**config.mk**
```make
export PLATFORM = ihp-sg13g2
export DESIGN_NAME = sync_fifo
export DESIGN_NICKNAME = d
export VERILOG_FILES = /design/src/rtl/sync_fifo_pkg.sv /design/src/rtl/sync_fifo_mem.sv /design/src/rtl/sync_fifo.sv
export SDC_FILE = /design/constraint.sdc
export NUM_CORES = 1
export LEC_CHECK = 0
export BUFFER_PORTS_ARGS = -buffer_cell sg13g2_buf_2
export CELL_PAD_IN_SITES_DETAIL_PLACEMENT = 0
export CELL_PAD_IN_SITES_GLOBAL_PLACEMENT = 2
export CORE_ASPECT_RATIO = 1.5
export CORE_UTILIZATION = 46
export CTS_CLUSTER_DIAMETER = 120
export DETAILED_ROUTE_END_ITERATION = 8
export PLACE_DENSITY_LB_ADDON = 0.1
export SYNTH_ARGS = -nofsm -noshare
export SYNTH_HDL_FRONTEND = slang
export SYNTH_SLANG_ARGS = --single-unit
```
**constraint.sdc**
```tcl
create_clock -name clk -period 1.23 [get_ports clk]
set_input_delay 0.0615 -clock clk [delete_from_list [all_inputs] [get_ports clk]]
set_output_delay 0.0615 -clock clk [all_outputs]
set_load 0.05 [all_outputs]
```
**src/rtl/sync_fifo_pkg.sv**
```systemverilog
// Shared constants and sizing helper for the synchronous FIFO.
package sync_fifo_pkg;

  localparam int DSIZE_DEFAULT = 8;
  localparam int ASIZE_DEFAULT = 4;

  // Occupancy runs 0..2**asize inclusive, so it needs one bit more than the pointers.
  function automatic int count_width(input int asize);
    return asize + 1;
  endfunction

endpackage

```
**src/rtl/sync_fifo_mem.sv**
```systemverilog
// FIFO storage: one synchronous write port and one read port.
// SYNC_FIFO_FWFT_EN selects a combinational read port; otherwise the read is registered.
module sync_fifo_mem
  import sync_fifo_pkg::*;
#(
  parameter int DSIZE = DSIZE_DEFAULT,
  parameter int ASIZE = ASIZE_DEFAULT
) (
  input  logic             clk,
  input  logic             rst,
  input  logic             we_i,
  input  logic [ASIZE-1:0] waddr_i,
  input  logic [DSIZE-1:0] wdata_i,
  input  logic             re_i,
  input  logic [ASIZE-1:0] raddr_i,
  output logic [DSIZE-1:0] rdata_o
);

  localparam int DEPTH = 1 << ASIZE;

  logic [DSIZE-1:0] mem_q [DEPTH];

  // Array contents survive reset; only the pointers in the controller are cleared.
  always_ff @(posedge clk) begin
    if (we_i) begin
      mem_q[waddr_i] <= wdata_i;
    end
  end

`ifdef SYNC_FIFO_FWFT_EN
  logic unused_rd;
  assign unused_rd = re_i ^ rst;
  assign rdata_o   = mem_q[raddr_i];
`else
  logic [DSIZE-1:0] rdata_q;

  always_ff @(posedge clk) begin
    if (rst) begin
      rdata_q <= '0;
    end else if (re_i) begin
      rdata_q <= mem_q[raddr_i];
    end
  end

  assign rdata_o = rdata_q;
`endif

endmodule

```
**src/rtl/sync_fifo.sv**
```systemverilog
// Single-clock FIFO controller with registered status flags and sticky error flags.
// SYNC_FIFO_FWFT_EN selects first-word-fall-through reads; flags and count are mode-independent.
module sync_fifo
  import sync_fifo_pkg::*;
#(
  parameter int DSIZE    = DSIZE_DEFAULT,
  parameter int ASIZE    = ASIZE_DEFAULT,
  parameter int AF_LEVEL = (1 << ASIZE) - 2,
  parameter int AE_LEVEL = 2
) (
  input  logic                           clk,
  input  logic                           rst,
  input  logic                           win,
  input  logic [DSIZE-1:0]               wdata,
  input  logic                           rout,
  output logic [DSIZE-1:0]               rdata,
  output logic                           wfull,
  output logic                           rempty,
  output logic                           walmost_full,
  output logic                           ralmost_empty,
  output logic [count_width(ASIZE)-1:0]  count,
  input  logic                           err_clr,
  output logic                           overflow,
  output logic                           underflow
);

  localparam int              CW     = count_width(ASIZE);
  localparam logic [CW-1:0]   DEPTH  = CW'(1 << ASIZE);
  localparam logic [CW-1:0]   AF_THR = CW'(AF_LEVEL);
  localparam logic [CW-1:0]   AE_THR = CW'(AE_LEVEL);

  logic [ASIZE-1:0] wptr_q, wptr_d;
  logic [ASIZE-1:0] rptr_q, rptr_d;
  logic [CW-1:0]    count_q, count_d;
  logic             wfull_q, rempty_q, afull_q, aempty_q;
  logic             overflow_q, overflow_d;
  logic             underflow_q, underflow_d;
  logic             wr_acc, rd_acc;

  // Acceptance looks only at the registered flags, so a full FIFO rejects a write
  // even when a read frees a slot on the same edge.
  assign wr_acc = win  && !wfull_q;
  assign rd_acc = rout && !rempty_q;

  always_comb begin
    wptr_d      = wptr_q;
    rptr_d      = rptr_q;
    count_d     = count_q;
    overflow_d  = overflow_q;
    underflow_d = underflow_q;

    if (wr_acc) wptr_d = wptr_q + 1'b1;
    if (rd_acc) rptr_d = rptr_q + 1'b1;

    case ({wr_acc, rd_acc})
      2'b10:   count_d = count_q + 1'b1;
      2'b01:   count_d = count_q - 1'b1;
      default: count_d = count_q;
    endcase

    // A fresh error event outranks a clear arriving in the same cycle.
    if (win && wfull_q)    overflow_d = 1'b1;
    else if (err_clr)      overflow_d = 1'b0;
    if (rout && rempty_q)  underflow_d = 1'b1;
    else if (err_clr)      underflow_d = 1'b0;
  end

  always_ff @(posedge clk) begin
    if (rst) begin
      wptr_q      <= '0;
      rptr_q      <= '0;
      count_q     <= '0;
      wfull_q     <= 1'b0;
      rempty_q    <= 1'b1;
      afull_q     <= 1'b0;
      aempty_q    <= 1'b1;
      overflow_q  <= 1'b0;
      underflow_q <= 1'b0;
    end else begin
      wptr_q      <= wptr_d;
      rptr_q      <= rptr_d;
      count_q     <= count_d;
      wfull_q     <= (count_d == DEPTH);
      rempty_q    <= (count_d == '0);
      afull_q     <= (count_d >= AF_THR);
      aempty_q    <= (count_d <= AE_THR);
      overflow_q  <= overflow_d;
      underflow_q <= underflow_d;
    end
  end

  sync_fifo_mem #(
    .DSIZE (DSIZE),
    .ASIZE (ASIZE)
  ) u_mem (
    .clk     (clk),
    .rst     (rst),
    .we_i    (wr_acc),
    .waddr_i (wptr_q),
    .wdata_i (wdata),
    .re_i    (rd_acc),
    .raddr_i (rptr_q),
    .rdata_o (rdata)
  );

  assign count         = count_q;
  assign wfull         = wfull_q;
  assign rempty        = rempty_q;
  assign walmost_full  = afull_q;
  assign ralmost_empty = aempty_q;
  assign overflow      = overflow_q;
  assign underflow     = underflow_q;

endmodule

```
After elaboration in Yosys (flattened, before gate mapping)
Memories as Yosys holds them, arrays and structs flattened. A register that Yosys moved wholly into a read port is not among the register bits. Cells that the tools add are included.

Register bits: 19. Memory bits (writable): 128. Output and inout bits: 19. Logic and storage cells: 34. Memories kept: 1.

Add/subtract/negate cells: 4. $lt $le $gt $ge: 2. Equality and inequality tests: 3. Multiplexer cells: 6. Reductions and logical operators: 9.

Memories: u_mem.mem_q (words 16, bits a word 8, read ports 1, clocked after Yosys merged registers in 1, write ports 1, line sync_fifo_mem.sv:21) `logic [DSIZE-1:0] mem_q [DEPTH];`.

Operators with widths (number): $pmux 5 s2 (1); $add 4x1->4 const B (2); $add 5x1->5 const B (1); $eq 5x5->1 const B (1); $ge 5x4->1 const B (1); $le 5x2->1 const B (1); $logic_not 5->1 (1); $mux 1 (5); $sub 5x1->5 const B (1); $logic_and 1x1->1 (4); $reduce_bool 2->1 (2); $eq 2x1->1 const B (1); $eq 2x2->1 const B (1); $logic_not 1->1 (2).

Longest topological paths before layout
Gate-level depths: netlist (run 1).

Word-level depth: 5. Gate-level depth with buffers: 8. Depth with buffers taken out: 5.

Cells and area by module
A second synthesis (run 1) with hierarchy kept.

Cells, all modules: 559. Area total of the unflattened synthesis: 13836.4 µm².

Modules (own cells, without submodules): sync_fifo_mem (times used 1, cells each 451, area an instance 11944.1 µm²); sync_fifo (times used 1, cells each 108, area an instance 1892.3 µm²).

Least setup slack after synthesis (run 1)
OpenSTA, ideal clock, no wires.

Path kind: reg2reg. Start: register count_q[1] (netlist: count[1]). End: register aempty_q (netlist: ralmost_empty). Setup time: 119 ps. Data arrival time: 1087 ps. Path slack: 24 ps. Cell stages (with the launch flop): 7. Path buffers: 1. Period minus slack after synthesis: 1206 ps. Path through: dfrbpq_1 buf_4 nand3_1 or4_1 and3_1 or2_1 a21o_1.

Longest elaborated chain between the ends: 3. Elaborated cells on any way between the ends: 4. Classes of those cells: add/sub (2); order compare (1); mux (1).

Ends and longest elaborated chain: start, declared (line sync_fifo.sv:34) `logic [CW-1:0] count_q, count_d;`; start signal, assigned (line sync_fifo.sv:82) `count_q <= count_d;`; $sub 5x1->5 / $add 5x1->5 (equally long branches) (line sync_fifo.sv:57, sync_fifo.sv:56); $pmux 5 s2 * (line sync_fifo.sv:55) `case ({wr_acc, rd_acc})`; $le 5x2->1 * (line sync_fifo.sv:86) `aempty_q <= (count_d <= AE_THR);`; end signal, assigned (line sync_fifo.sv:86); end, declared (line sync_fifo.sv:35) `logic wfull_q, rempty_q, afull_q, aempty_q;`.

Mark *: on every way between the ends. The rest lies on a longest branch, timed or not. A chain may end at the register's enable or synchronous reset.

Worst setup path after layout (run 1)
Start: register wfull_q (netlist: wfull). End: memory u_mem.mem_q[9][5] in the netlist's numbering.

Longest elaborated chain between the ends: 4.

Ends and longest elaborated chain: start, declared (line sync_fifo.sv:35); start signal, assigned (line sync_fifo.sv:83) `wfull_q <= (count_d == DEPTH);`; $logic_not 1->1 (line sync_fifo.sv:42) `assign wr_acc = win && !wfull_q;`; $logic_and 1x1->1 (line sync_fifo.sv:42); $mux 1 (line sync_fifo_mem.sv:25) `if (we_i) begin`; $mux 1 (not written as such) (line sync_fifo_mem.sv:26) `mem_q[waddr_i] <= wdata_i;`; end, declared (line sync_fifo_mem.sv:21).

Every way passes these cells.

==> impl_metrics.csv, run 1 <==
group,metric,value,unit
timing,slew_violations,0,
clocking,clk_pin_slew,0.03,ns
run,cap_viol_max_count,0,
power_and_ir_drop,leakagePower,874,nW
timing,tightest_slew,0.237,ns
cells_and_area,area.growth.synth_to_final,24.9,%
global_routing,grtUsagemetal2,0.232,
timing,slew_headroom,0.906,
die,die-area,0.0427,sq mm
global_routing,busiest_layer,"Metal2",
cells_and_area,n_fill_cell,1466,
timing,setup_viol,0,
critical_path,path_cells,"nor2b_2, nand3b_1, buf_2, nor2_2, buf_8, mux2_1",
yosys,synthFlopType,"dfrbpq_1",
critical_path,start_kind,"flip-flop",
timing,skew,0.00936,ns
global_routing,grtUsageTotal,0.0825,
power_and_ir_drop,power,14.5,mW
critical_path,worstPathRequired,1.47,ns
place,globalplace.congestion,0.462,
timing,timing.fmax,857,MHz
yosys,synth.avg_cell_area,23.6,sq um
yosys,netlist_area,0.0135,sq mm
global_routing,grt_pass1_vias,5294,
route,viasPerCell,5.84,
cells_and_area,multiInputGateArea,0.00514,sq mm
route,routed_wl,25300,um
die,initial_core_util,0.465,
die,tap_cells,0,
route,ant_nets,0,
route,metal3_wirelength,9760,um
critical_path,critPathKind,"reg -> reg",
yosys,ys_warn_count,1,
route,metal2Wirelength,14400,um
die,die_h,244,um
critical_path,arrival,1.40,ns
place,portBuffers,31,
hold_path,holdCritPathClass,"in -> reg",
clocking,tritoncts,"done",
clocking,clk_latency,0.37,ns
global_routing,grt-ovfl-total,0,
global_routing,gr-usage-metal4,0.00346,
yosys,synthTopCellsByArea,"dfrbpq_1, mux2_1, mux4_1, nor2_1, buf_4",
route,wl_metal4,1150,um
yosys,synth_cell_type_count,33,
critical_path,cp_slowest_stage_delay,0.19,ns
yosys,netlist_instances,569,
cells_and_area,most-common-layout-cells,"tiehi, dfrbpq_1, mux2_1, buf_8, buf_2",
critical_path,end_kind,"flip-flop",
critical_path,cp_max_fo,8,
die,rows,55,
clocking,cts.sinks,155,
route,num_vias,4887,
yosys,synth_top_area_share,0.564,
timing,hold_viol_final,0,
clocking,cts_max_path_buffers,3,
critical_path,cp_top_family,"simple AND/OR/NAND/NOR gates",
critical_path,crit_buf_inv,2,
critical_path,slowest_stage,"dfrbpq_2",
die,core,0.0289,sq mm
timing,period_minus_slack,1.17,ns
power_and_ir_drop,vdd_drop_max,6.32,mV
power_and_ir_drop,power.density,863,mW/mm^2
place,dp_hpwl,19000,um
yosys,synth_top_cell_by_area,"dfrbpq_1",
die,io_pins,32,
clocking,cts_root_buf,"buf_8",
timing,drv_fanout,1,
clocking,htreeDepth,5,
cells_and_area,diodes,0,
global_routing,grt_max_degree,17,
route,initialDrtViolationCount,303,
global_routing,grtUsagemetal3,0.111,
global_routing,grt_pass1_wl,38300,um
cells_and_area,regArea,0.00760,sq mm
die,die_w,175,um
yosys,synth_seq_cells,155,
route,drc_errors,0,
global_routing,antenna_found_initial,0,
route,first_pass_iters,4,
cells_and_area,finish.utilization,0.581,
route,routedWlPerCell,30.3,um
timing,hold_ws,0.0933,ns
outcome,violations,"max-fanout violations",
clocking,cts_buffers,49,
cells_and_area,final_common_cell,"tiehi",
cells_and_area,fin_nets,847,
outcome,outcome,"finished with violations",
timing,period_share,0.948,
yosys,yosysSeqAreaShare,0.564,
cells_and_area,final_layout_size_suffix_gt1_frac,0.158,
## cells in the mapped netlist (4+ instances only)
cell type,number
dfrbpq_1,155
mux2_1,134
nor2_1,31
mux4_1,23
o21ai_1,23
buf_1,22
buf_2,20
nand3_1,19
nand2b_1,17
buf_4,15
nand2_1,12
nor3_1,11
inv_1,10
a221oi_1,9
and2_1,9
a22oi_1,8
xnor2_1,8
a21oi_1,7
buf_8,5
a21o_1,4
nand4_1,4
or2_1,4
## power breakdown
part	total, mW	switching, mW	internal [mW]
Sequential	7.65	0.185	7.46
Combinational	1.33	0.659	0.670
Clock	5.53	1.67	3.86
Total	14.5	2.51	12.0
## cell families after synthesis
group | after synthesis | share of synthesized area
xor+xnor | 10 | 0.0108
flops | 155 | 0.564
simple gates | 123 | 0.0838
buf+inv | 72 | 0.0544
mux | 157 | 0.246
other cells | 1 | 0.000540
compound gates | 51 | 0.0402
## repair_timing
item                                    in CTS  in global routing
endpoints found under the hold margin       29                  0
endpoints found under the setup margin      16                 68
pin swaps                                    0                  7
hold buffers                                12                  0
gates resized for setup                      0                 15
setup buffers                                0                  3
## sequential cells by signal, summed over array words and instances (netlist names), 4 cells and up
name / flops
count: 5
rptr_q: 4
u_mem.mem_q: 128
u_mem.rdata_o: 8
wptr_q: 4
## worst min-delay path, stage by stage
cell and delay [ns]:
buf_2 0.06, buf_1 0.15, mux2_1 0.14
## routing by layer
layer   vias up  share of wire
Metal1     2553              -
Metal3       91           0.39
Metal2     2243           0.57
Metal5        -              0
Metal4        0          0.046
## final timing paths
path                     from                 to  slack [ns]  cells past startpoint
max reg2reg             wfull  u_mem.mem_q[9][5]        0.06                      6
min                  wdata[2]  u_mem.mem_q[5][2]        0.09                      3
min reg2reg  u_mem.rdata_o[2]   u_mem.rdata_o[2]        0.31                      2
max                     wfull  u_mem.mem_q[9][5]        0.06                      6
## stage by stage
stage / cell area (sq um) / setup TNS, ns / setup slack, ns / cells
floorplan: 14600 / 0 / 0.0236 / 723
global placement: 15000 / 0 / 0.0122 / 768
detailed placement: 15000 / -0.00735 / -0.00227 / 768
CTS: 16700 / -0.167 / -0.0163 / 834
global route: 16800 / -0.129 / -0.0271 / 837
finish: 16800 / 0 / 0.0636 / 837
## final cells by class
| type | instances | share of cell area |
|---|---|---|
| sequential | 155 | 0.452 |
| multi-input combinational | 341 | 0.306 |
| clock buffer | 49 | 0.0895 |
| timing repair buffer | 122 | 0.0806 |
| tie | 155 | 0.0670 |
| inverter | 10 | 0.00324 |
| clock inverter | 5 | 0.00162 |
Power figures use the tool's default switching activity.
==> inputs of run 2 (changes only) <==
--- a/config.mk
+++ b/config.mk
@@ -9,7 +9,8 @@
 export CELL_PAD_IN_SITES_DETAIL_PLACEMENT = 0
 export CELL_PAD_IN_SITES_GLOBAL_PLACEMENT = 2
 export CORE_ASPECT_RATIO = 1.5
-export CORE_UTILIZATION = 46
+export CORE_UTILIZATION = 47
+export CTS_BUF_LIST = sg13g2_buf_4 sg13g2_buf_8
 export CTS_CLUSTER_DIAMETER = 120
 export DETAILED_ROUTE_END_ITERATION = 8
 export PLACE_DENSITY_LB_ADDON = 0.1
==> run 2 against run 1 <==
The flow still finishes with violations (max-fanout violations). Cell area decreased by 2.6%. Via count up 0.12%. Total power is 7.4% lower. Final cell count down 0.36%.
==> impl_metrics.csv, run 2 (synthesis gave the netlist of run 1 again) <==
group,metric,value,unit
critical_path,critPathKind,"reg -> reg",
critical_path,cp_max_fo,8,
power_and_ir_drop,vdd_drop_max,7.76,mV
die,die_w,173,um
global_routing,grtUsageTotal,0.0826,
timing,rsz0062_at_grt,"true",
timing,skew,0.00428,ns
route,metal2Wirelength,15300,um
outcome,violations,"max-fanout violations",
clocking,htreeDepth,5,
clocking,cts_max_path_buffers,3,
hold_path,hold_path_depth,2,
cells_and_area,n_fill_cell,1462,
critical_path,arrival,1.34,ns
critical_path,rr_endpoint,"u_mem.rdata_o[1]",
timing,slew_headroom,0.890,
route,num_vias,4893,
die,io_pins,32,
cells_and_area,diodes,0,
route,initialDrtViolationCount,240,
global_routing,grt_pass1_vias,5225,
cells_and_area,fin_nets,844,
timing,slew_violations,0,
timing,drv_fanout,1,
die,rows,54,
clocking,clk_pin_slew,0.03,ns
hold_path,holdCritPathClass,"in -> reg",
cells_and_area,final_layout_size_suffix_gt1_frac,0.153,
route,routedWlPerCell,30.2,um
global_routing,grt_max_degree,17,
critical_path,r2r-start,"rptr_q[1]",
global_routing,antenna_found_initial,0,
route,drc_errors,0,
critical_path,start_kind,"flip-flop",
timing,setup_slack,0.0642,ns
cells_and_area,area.growth.synth_to_final,21.6,%
timing,tightest_slew,0.275,ns
critical_path,worstPathRequired,1.40,ns
die,die_h,242,um
route,first_pass_iters,4,
place,pre_cts_ws,-0.0287,ns
clocking,cts.sinks,155,
cells_and_area,largest_reg_flops,128,
timing,period_share,0.948,
die,tap_cells,0,
timing,hold_viol_final,0,
clocking,cts_root_buf,"buf_8",
die,die-area,0.0419,sq mm
timing,timing.fmax,858,MHz
timing,setup_viol,0,
timing,period_minus_slack,1.17,ns
place,portBuffers,31,
hold_path,hp-start,"wdata[5]",
cells_and_area,most-common-layout-cells,"dfrbpq_1, tiehi, mux2_1, buf_8, buf_2",
critical_path,end_kind,"flip-flop",
hold_path,min_to,"u_mem.mem_q[12][5]",
die,initial_core_util,0.478,
route,routed_wl,25200,um
timing,fin_tns_setup,0,ns
clocking,clk_latency,0.30,ns
power_and_ir_drop,power.density,821,mW/mm^2
clocking,cts_buffers,49,
cells_and_area,top_register,"u_mem.mem_q",
route,ant_nets,0,
route,viasPerCell,5.87,
critical_path,reg2regPathDepth,7,
place,globalplace.congestion,0.478,
route,metal3_wirelength,9580,um
clocking,tritoncts,"done",
critical_path,r2r_slack,0.06,ns
power_and_ir_drop,leakagePower,835,nW
die,core,0.0281,sq mm
run,cap_viol_max_count,0,
place,dp_hpwl,18800,um
outcome,outcome,"finished with violations",
global_routing,grt-ovfl-total,0,
route,routed.top_layer,"Metal4",
global_routing,grt_pass1_wl,38500,um
route,wl_metal4,341,um
==> run 2: changes by cell type in the layout (fill, tap and decap cells not counted), sizes merged <==
cell,change
dlygate4sd3,-3
==> run 2: what timing repair did <==
action                                  in CTS  in global routing
resized for setup                            3                 13
setup buffers                                0                  1
pin swaps                                    0                  1
endpoints found under the setup margin      14                 57
hold buffers                                 9                  0
endpoints found under the hold margin       12                  0
==> run 2: worst max-delay path by stage <==
stage | start | end | slack, ns | cells past startpoint
2_1_floorplan | count[1] | ralmost_empty | 0.02 | 6
3_3_place_gp | rptr_q[1] | u_mem.rdata_o[2] | -0.02 | 7
3_5_place_dp | wfull | u_mem.mem_q[11][3] | -0.03 | 6
4_1_cts | rptr_q[1] | u_mem.rdata_o[1] | 0.01 | 7
5_1_grt | wfull | u_mem.mem_q[1][0] | -0.01 | 5
6_report | rptr_q[1] | u_mem.rdata_o[1] | 0.06 | 7
==> run 2: where the power goes <==
part           total [mW]  internal, mW  switching (mW)
Clock                4.46          2.92            1.53
Sequential           7.64          7.46           0.180
Combinational        1.34         0.659           0.679
==> run 2: worst max-delay path, stage by stage (launching register included) <==
cell and delay (ns):
dfrbpq_1 0.21, buf_2 0.15, buf_1 0.15, mux2_1 0.13, nor2_1 0.04, a221oi_1 0.14, nand4_1 0.15, nand3_1 0.08
==> run 2: area by class of cell <==
| class | count | area [sq um] | share of cell area |
|---|---|---|---|
| multi-input combinational | 341 | 5150 | 0.315 |
| tie | 155 | 1120 | 0.0688 |
| sequential | 155 | 7590 | 0.464 |
| inverter | 10 | 54.4 | 0.00333 |
| clock inverter | 5 | 27.2 | 0.00166 |
| timing repair buffer | 119 | 1260 | 0.0768 |
| clock buffer | 49 | 1160 | 0.0707 |
==> run 2: per-layer routing <==
layer,up-vias,track usage
Metal4,0,0
Metal1,2553,-
Metal3,53,0.111
Metal5,-,0
Metal2,2287,0.236
==> run 2: stage by stage <==
stage | std cells | hold WS (ns) | util | total power, mW | instance area (sq um)
floorplan | 723 | 0.190 | - | 8.66 | 14600
global placement | 770 | 0.261 | 0.532 | 8.98 | 15000
detailed placement | 770 | 0.272 | 0.532 | 9.00 | 15000
CTS | 833 | 0.00539 | 0.579 | 13.5 | 16300
global route | 834 | 0.00733 | 0.582 | 13.9 | 16400
finish | 834 | 0.0146 | 0.582 | 13.4 | 16400
==> inputs of run 3 (changes only) <==
--- a/config.mk
+++ b/config.mk
@@ -9,7 +9,7 @@
 export CELL_PAD_IN_SITES_DETAIL_PLACEMENT = 0
 export CELL_PAD_IN_SITES_GLOBAL_PLACEMENT = 2
 export CORE_ASPECT_RATIO = 1.5
-export CORE_UTILIZATION = 47
+export CORE_UTILIZATION = 35
 export CTS_BUF_LIST = sg13g2_buf_4 sg13g2_buf_8
 export CTS_CLUSTER_DIAMETER = 120
 export DETAILED_ROUTE_END_ITERATION = 8
==> run 3 against run 2 <==
The flow still finishes with violations (max-fanout violations). Hold slack better by 0.021 ns. Die area grew 28%. Sequential power about the same. Flip-flop and latch count unchanged. Routed wire length is 3.9% higher. Clock skew fell by 0.0012 ns. Via count shrank 1.5%. Critical path depth increased by 1. Final cell count increased by 1.2%. First-iteration DRC count shrank 8.8%. Worst setup slack got worse by 0.010 ns. Sequential share of layout area down 0.43 points. Critical path type is now in -> reg. Highest routed layer unchanged.
==> impl_metrics.csv, run 3 (synthesis gave the netlist of run 1 again) <==
group,metric,value,unit
timing,setup_slack,0.0541,ns
route,viasPerCell,5.71,
timing,skew,0.00303,ns
die,rows,63,
cells_and_area,largest_reg_flops,128,
place,pre_cts_ws,-0.0858,ns
global_routing,grt_max_degree,17,
timing,tightest_slew,0.248,ns
power_and_ir_drop,power.density,815,mW/mm^2
route,routedWlPerCell,31.0,um
timing,period_share,0.956,
cells_and_area,fin_nets,854,
clocking,cts_root_buf,"buf_8",
critical_path,cp_max_fo,5,
power_and_ir_drop,vdd_drop_max,13.1,mV
clocking,cts_buffers,49,
route,routed_wl,26200,um
timing,hold_viol_final,0,
place,globalplace.congestion,0.476,
critical_path,critPathKind,"in -> reg",
critical_path,start_kind,"input pin",
global_routing,grt-ovfl-total,0,
die,die_h,275,um
global_routing,grtUsageTotal,0.0666,
outcome,violations,"max-fanout violations",
clocking,htreeDepth,5,
clocking,cts_max_path_buffers,3,
cells_and_area,most-common-layout-cells,"dfrbpq_1, tiehi, mux2_1, buf_8, buf_1",
route,first_pass_iters,4,
cells_and_area,area.growth.synth_to_final,22.7,%
place,portBuffers,31,
route,ant_nets,0,
place,place_inst,776,
critical_path,worstPathRequired,1.41,ns
power_and_ir_drop,leakagePower,1440,nW
outcome,outcome,"finished with violations",
critical_path,arrival,1.36,ns
run,cap_viol_max_count,0,
die,die_w,195,um
hold_path,holdCritPathClass,"in -> reg",
timing,setup_viol,0,
critical_path,end_kind,"flip-flop",
place,dp_hpwl,19600,um
global_routing,grt_pass1_wl,39600,um
timing,drv_fanout,1,
timing,slew_violations,0,
clocking,tritoncts,"done",
timing,rsz0062_at_grt,"true",
power_and_ir_drop,power,13.5,mW
route,drc_errors,0,
clocking,cts.sinks,155,
clocking,clk_latency,0.30,ns
die,initial_core_util,0.354,
die,core,0.0380,sq mm
cells_and_area,diodes,0,
cells_and_area,fin_cells,844,
clocking,clk_pin_slew,0.02,ns
global_routing,grt_pass1_vias,5325,
route,num_vias,4820,
timing,slew_headroom,0.901,
global_routing,antenna_found_initial,0,
die,io_pins,32,
die,die-area,0.0537,sq mm
route,initialDrtViolationCount,219,
cells_and_area,final_layout_size_suffix_gt1_frac,0.156,
die,tap_cells,0,
cells_and_area,top_register,"u_mem.mem_q",
timing,period_minus_slack,1.18,ns
timing,timing.fmax,850,MHz
run 3: cell types whose count changed in the layout (fill, tap and decap cells not counted), sizes merged:
cell,delta
buf,+8
dlygate4sd3,+2
run 3: metrics by stage:
stage | TNS [ns] | hold WS, ns | utilization | instance area, sq um
final | 0 | 0.0353 | 0.435 | 16500
after global routing | -0.124 | 0.0184 | 0.435 | 16500
after CTS | 0 | 0.0160 | 0.433 | 16500
after detailed placement | -0.730 | 0.277 | 0.397 | 15100
after global placement | -0.665 | 0.276 | 0.397 | 15100
after floorplan | 0 | 0.190 | - | 14600
run 3: final cells by class:
class                   instances  area (sq um)
multi-input cells             341          5150
fillers                      2237         21400
repair buffers                129          1400
inverters                      10          54.4
clock buffers                  49          1160
clock inverters                 5          27.2
tie cells                     155          1120
flip-flops and latches        155          7590
run 3: worst max-delay path: stages:
cell,delay [ns]
dlygate4sd3_1,0.35
buf_2,0.09
nor2b_2,0.16
nand3b_1,0.16
buf_1,0.13
nor2_1,0.09
buf_2,0.15
mux2_1,0.17
run 3: worst paths after layout:
check	startpoint	endpoint	slack, ns	cells past startpoint
worst min register to register	u_mem.mem_q[6][1]	u_mem.mem_q[6][1]	0.31	1
worst max-delay path	win	u_mem.mem_q[5][6]	0.05	8
worst max register to register	wptr_q[2]	u_mem.mem_q[8][7]	0.06	5
worst min-delay path	wdata[7]	u_mem.mem_q[5][7]	0.04	2
run 3: power breakdown:
part | switching [mW] | internal [mW]
sequential | 0.191 | 7.46
combinational | 0.649 | 0.673
clock | 1.56 | 2.92
run 3: repair_timing:
item / in CTS / in global routing
resized for setup: 4 / 12
setup buffers: 0 / 3
endpoints found under the hold margin: 16 / 0
hold buffers: 11 / 0
pin swaps: 0 / 2
setup endpoints to repair: 25 / 64
run 3: layer usage:
| layer | global-route usage | vias to the layer above | wire [um] |
|---|---|---|---|
| Metal5 | 0 | - | 0 |
| Metal3 | 0.0966 | 30 | 10400 |
| Metal2 | 0.179 | 2228 | 15600 |
| Metal4 | 0 | 0 | 94 |
| Metal1 | - | 2562 | - |
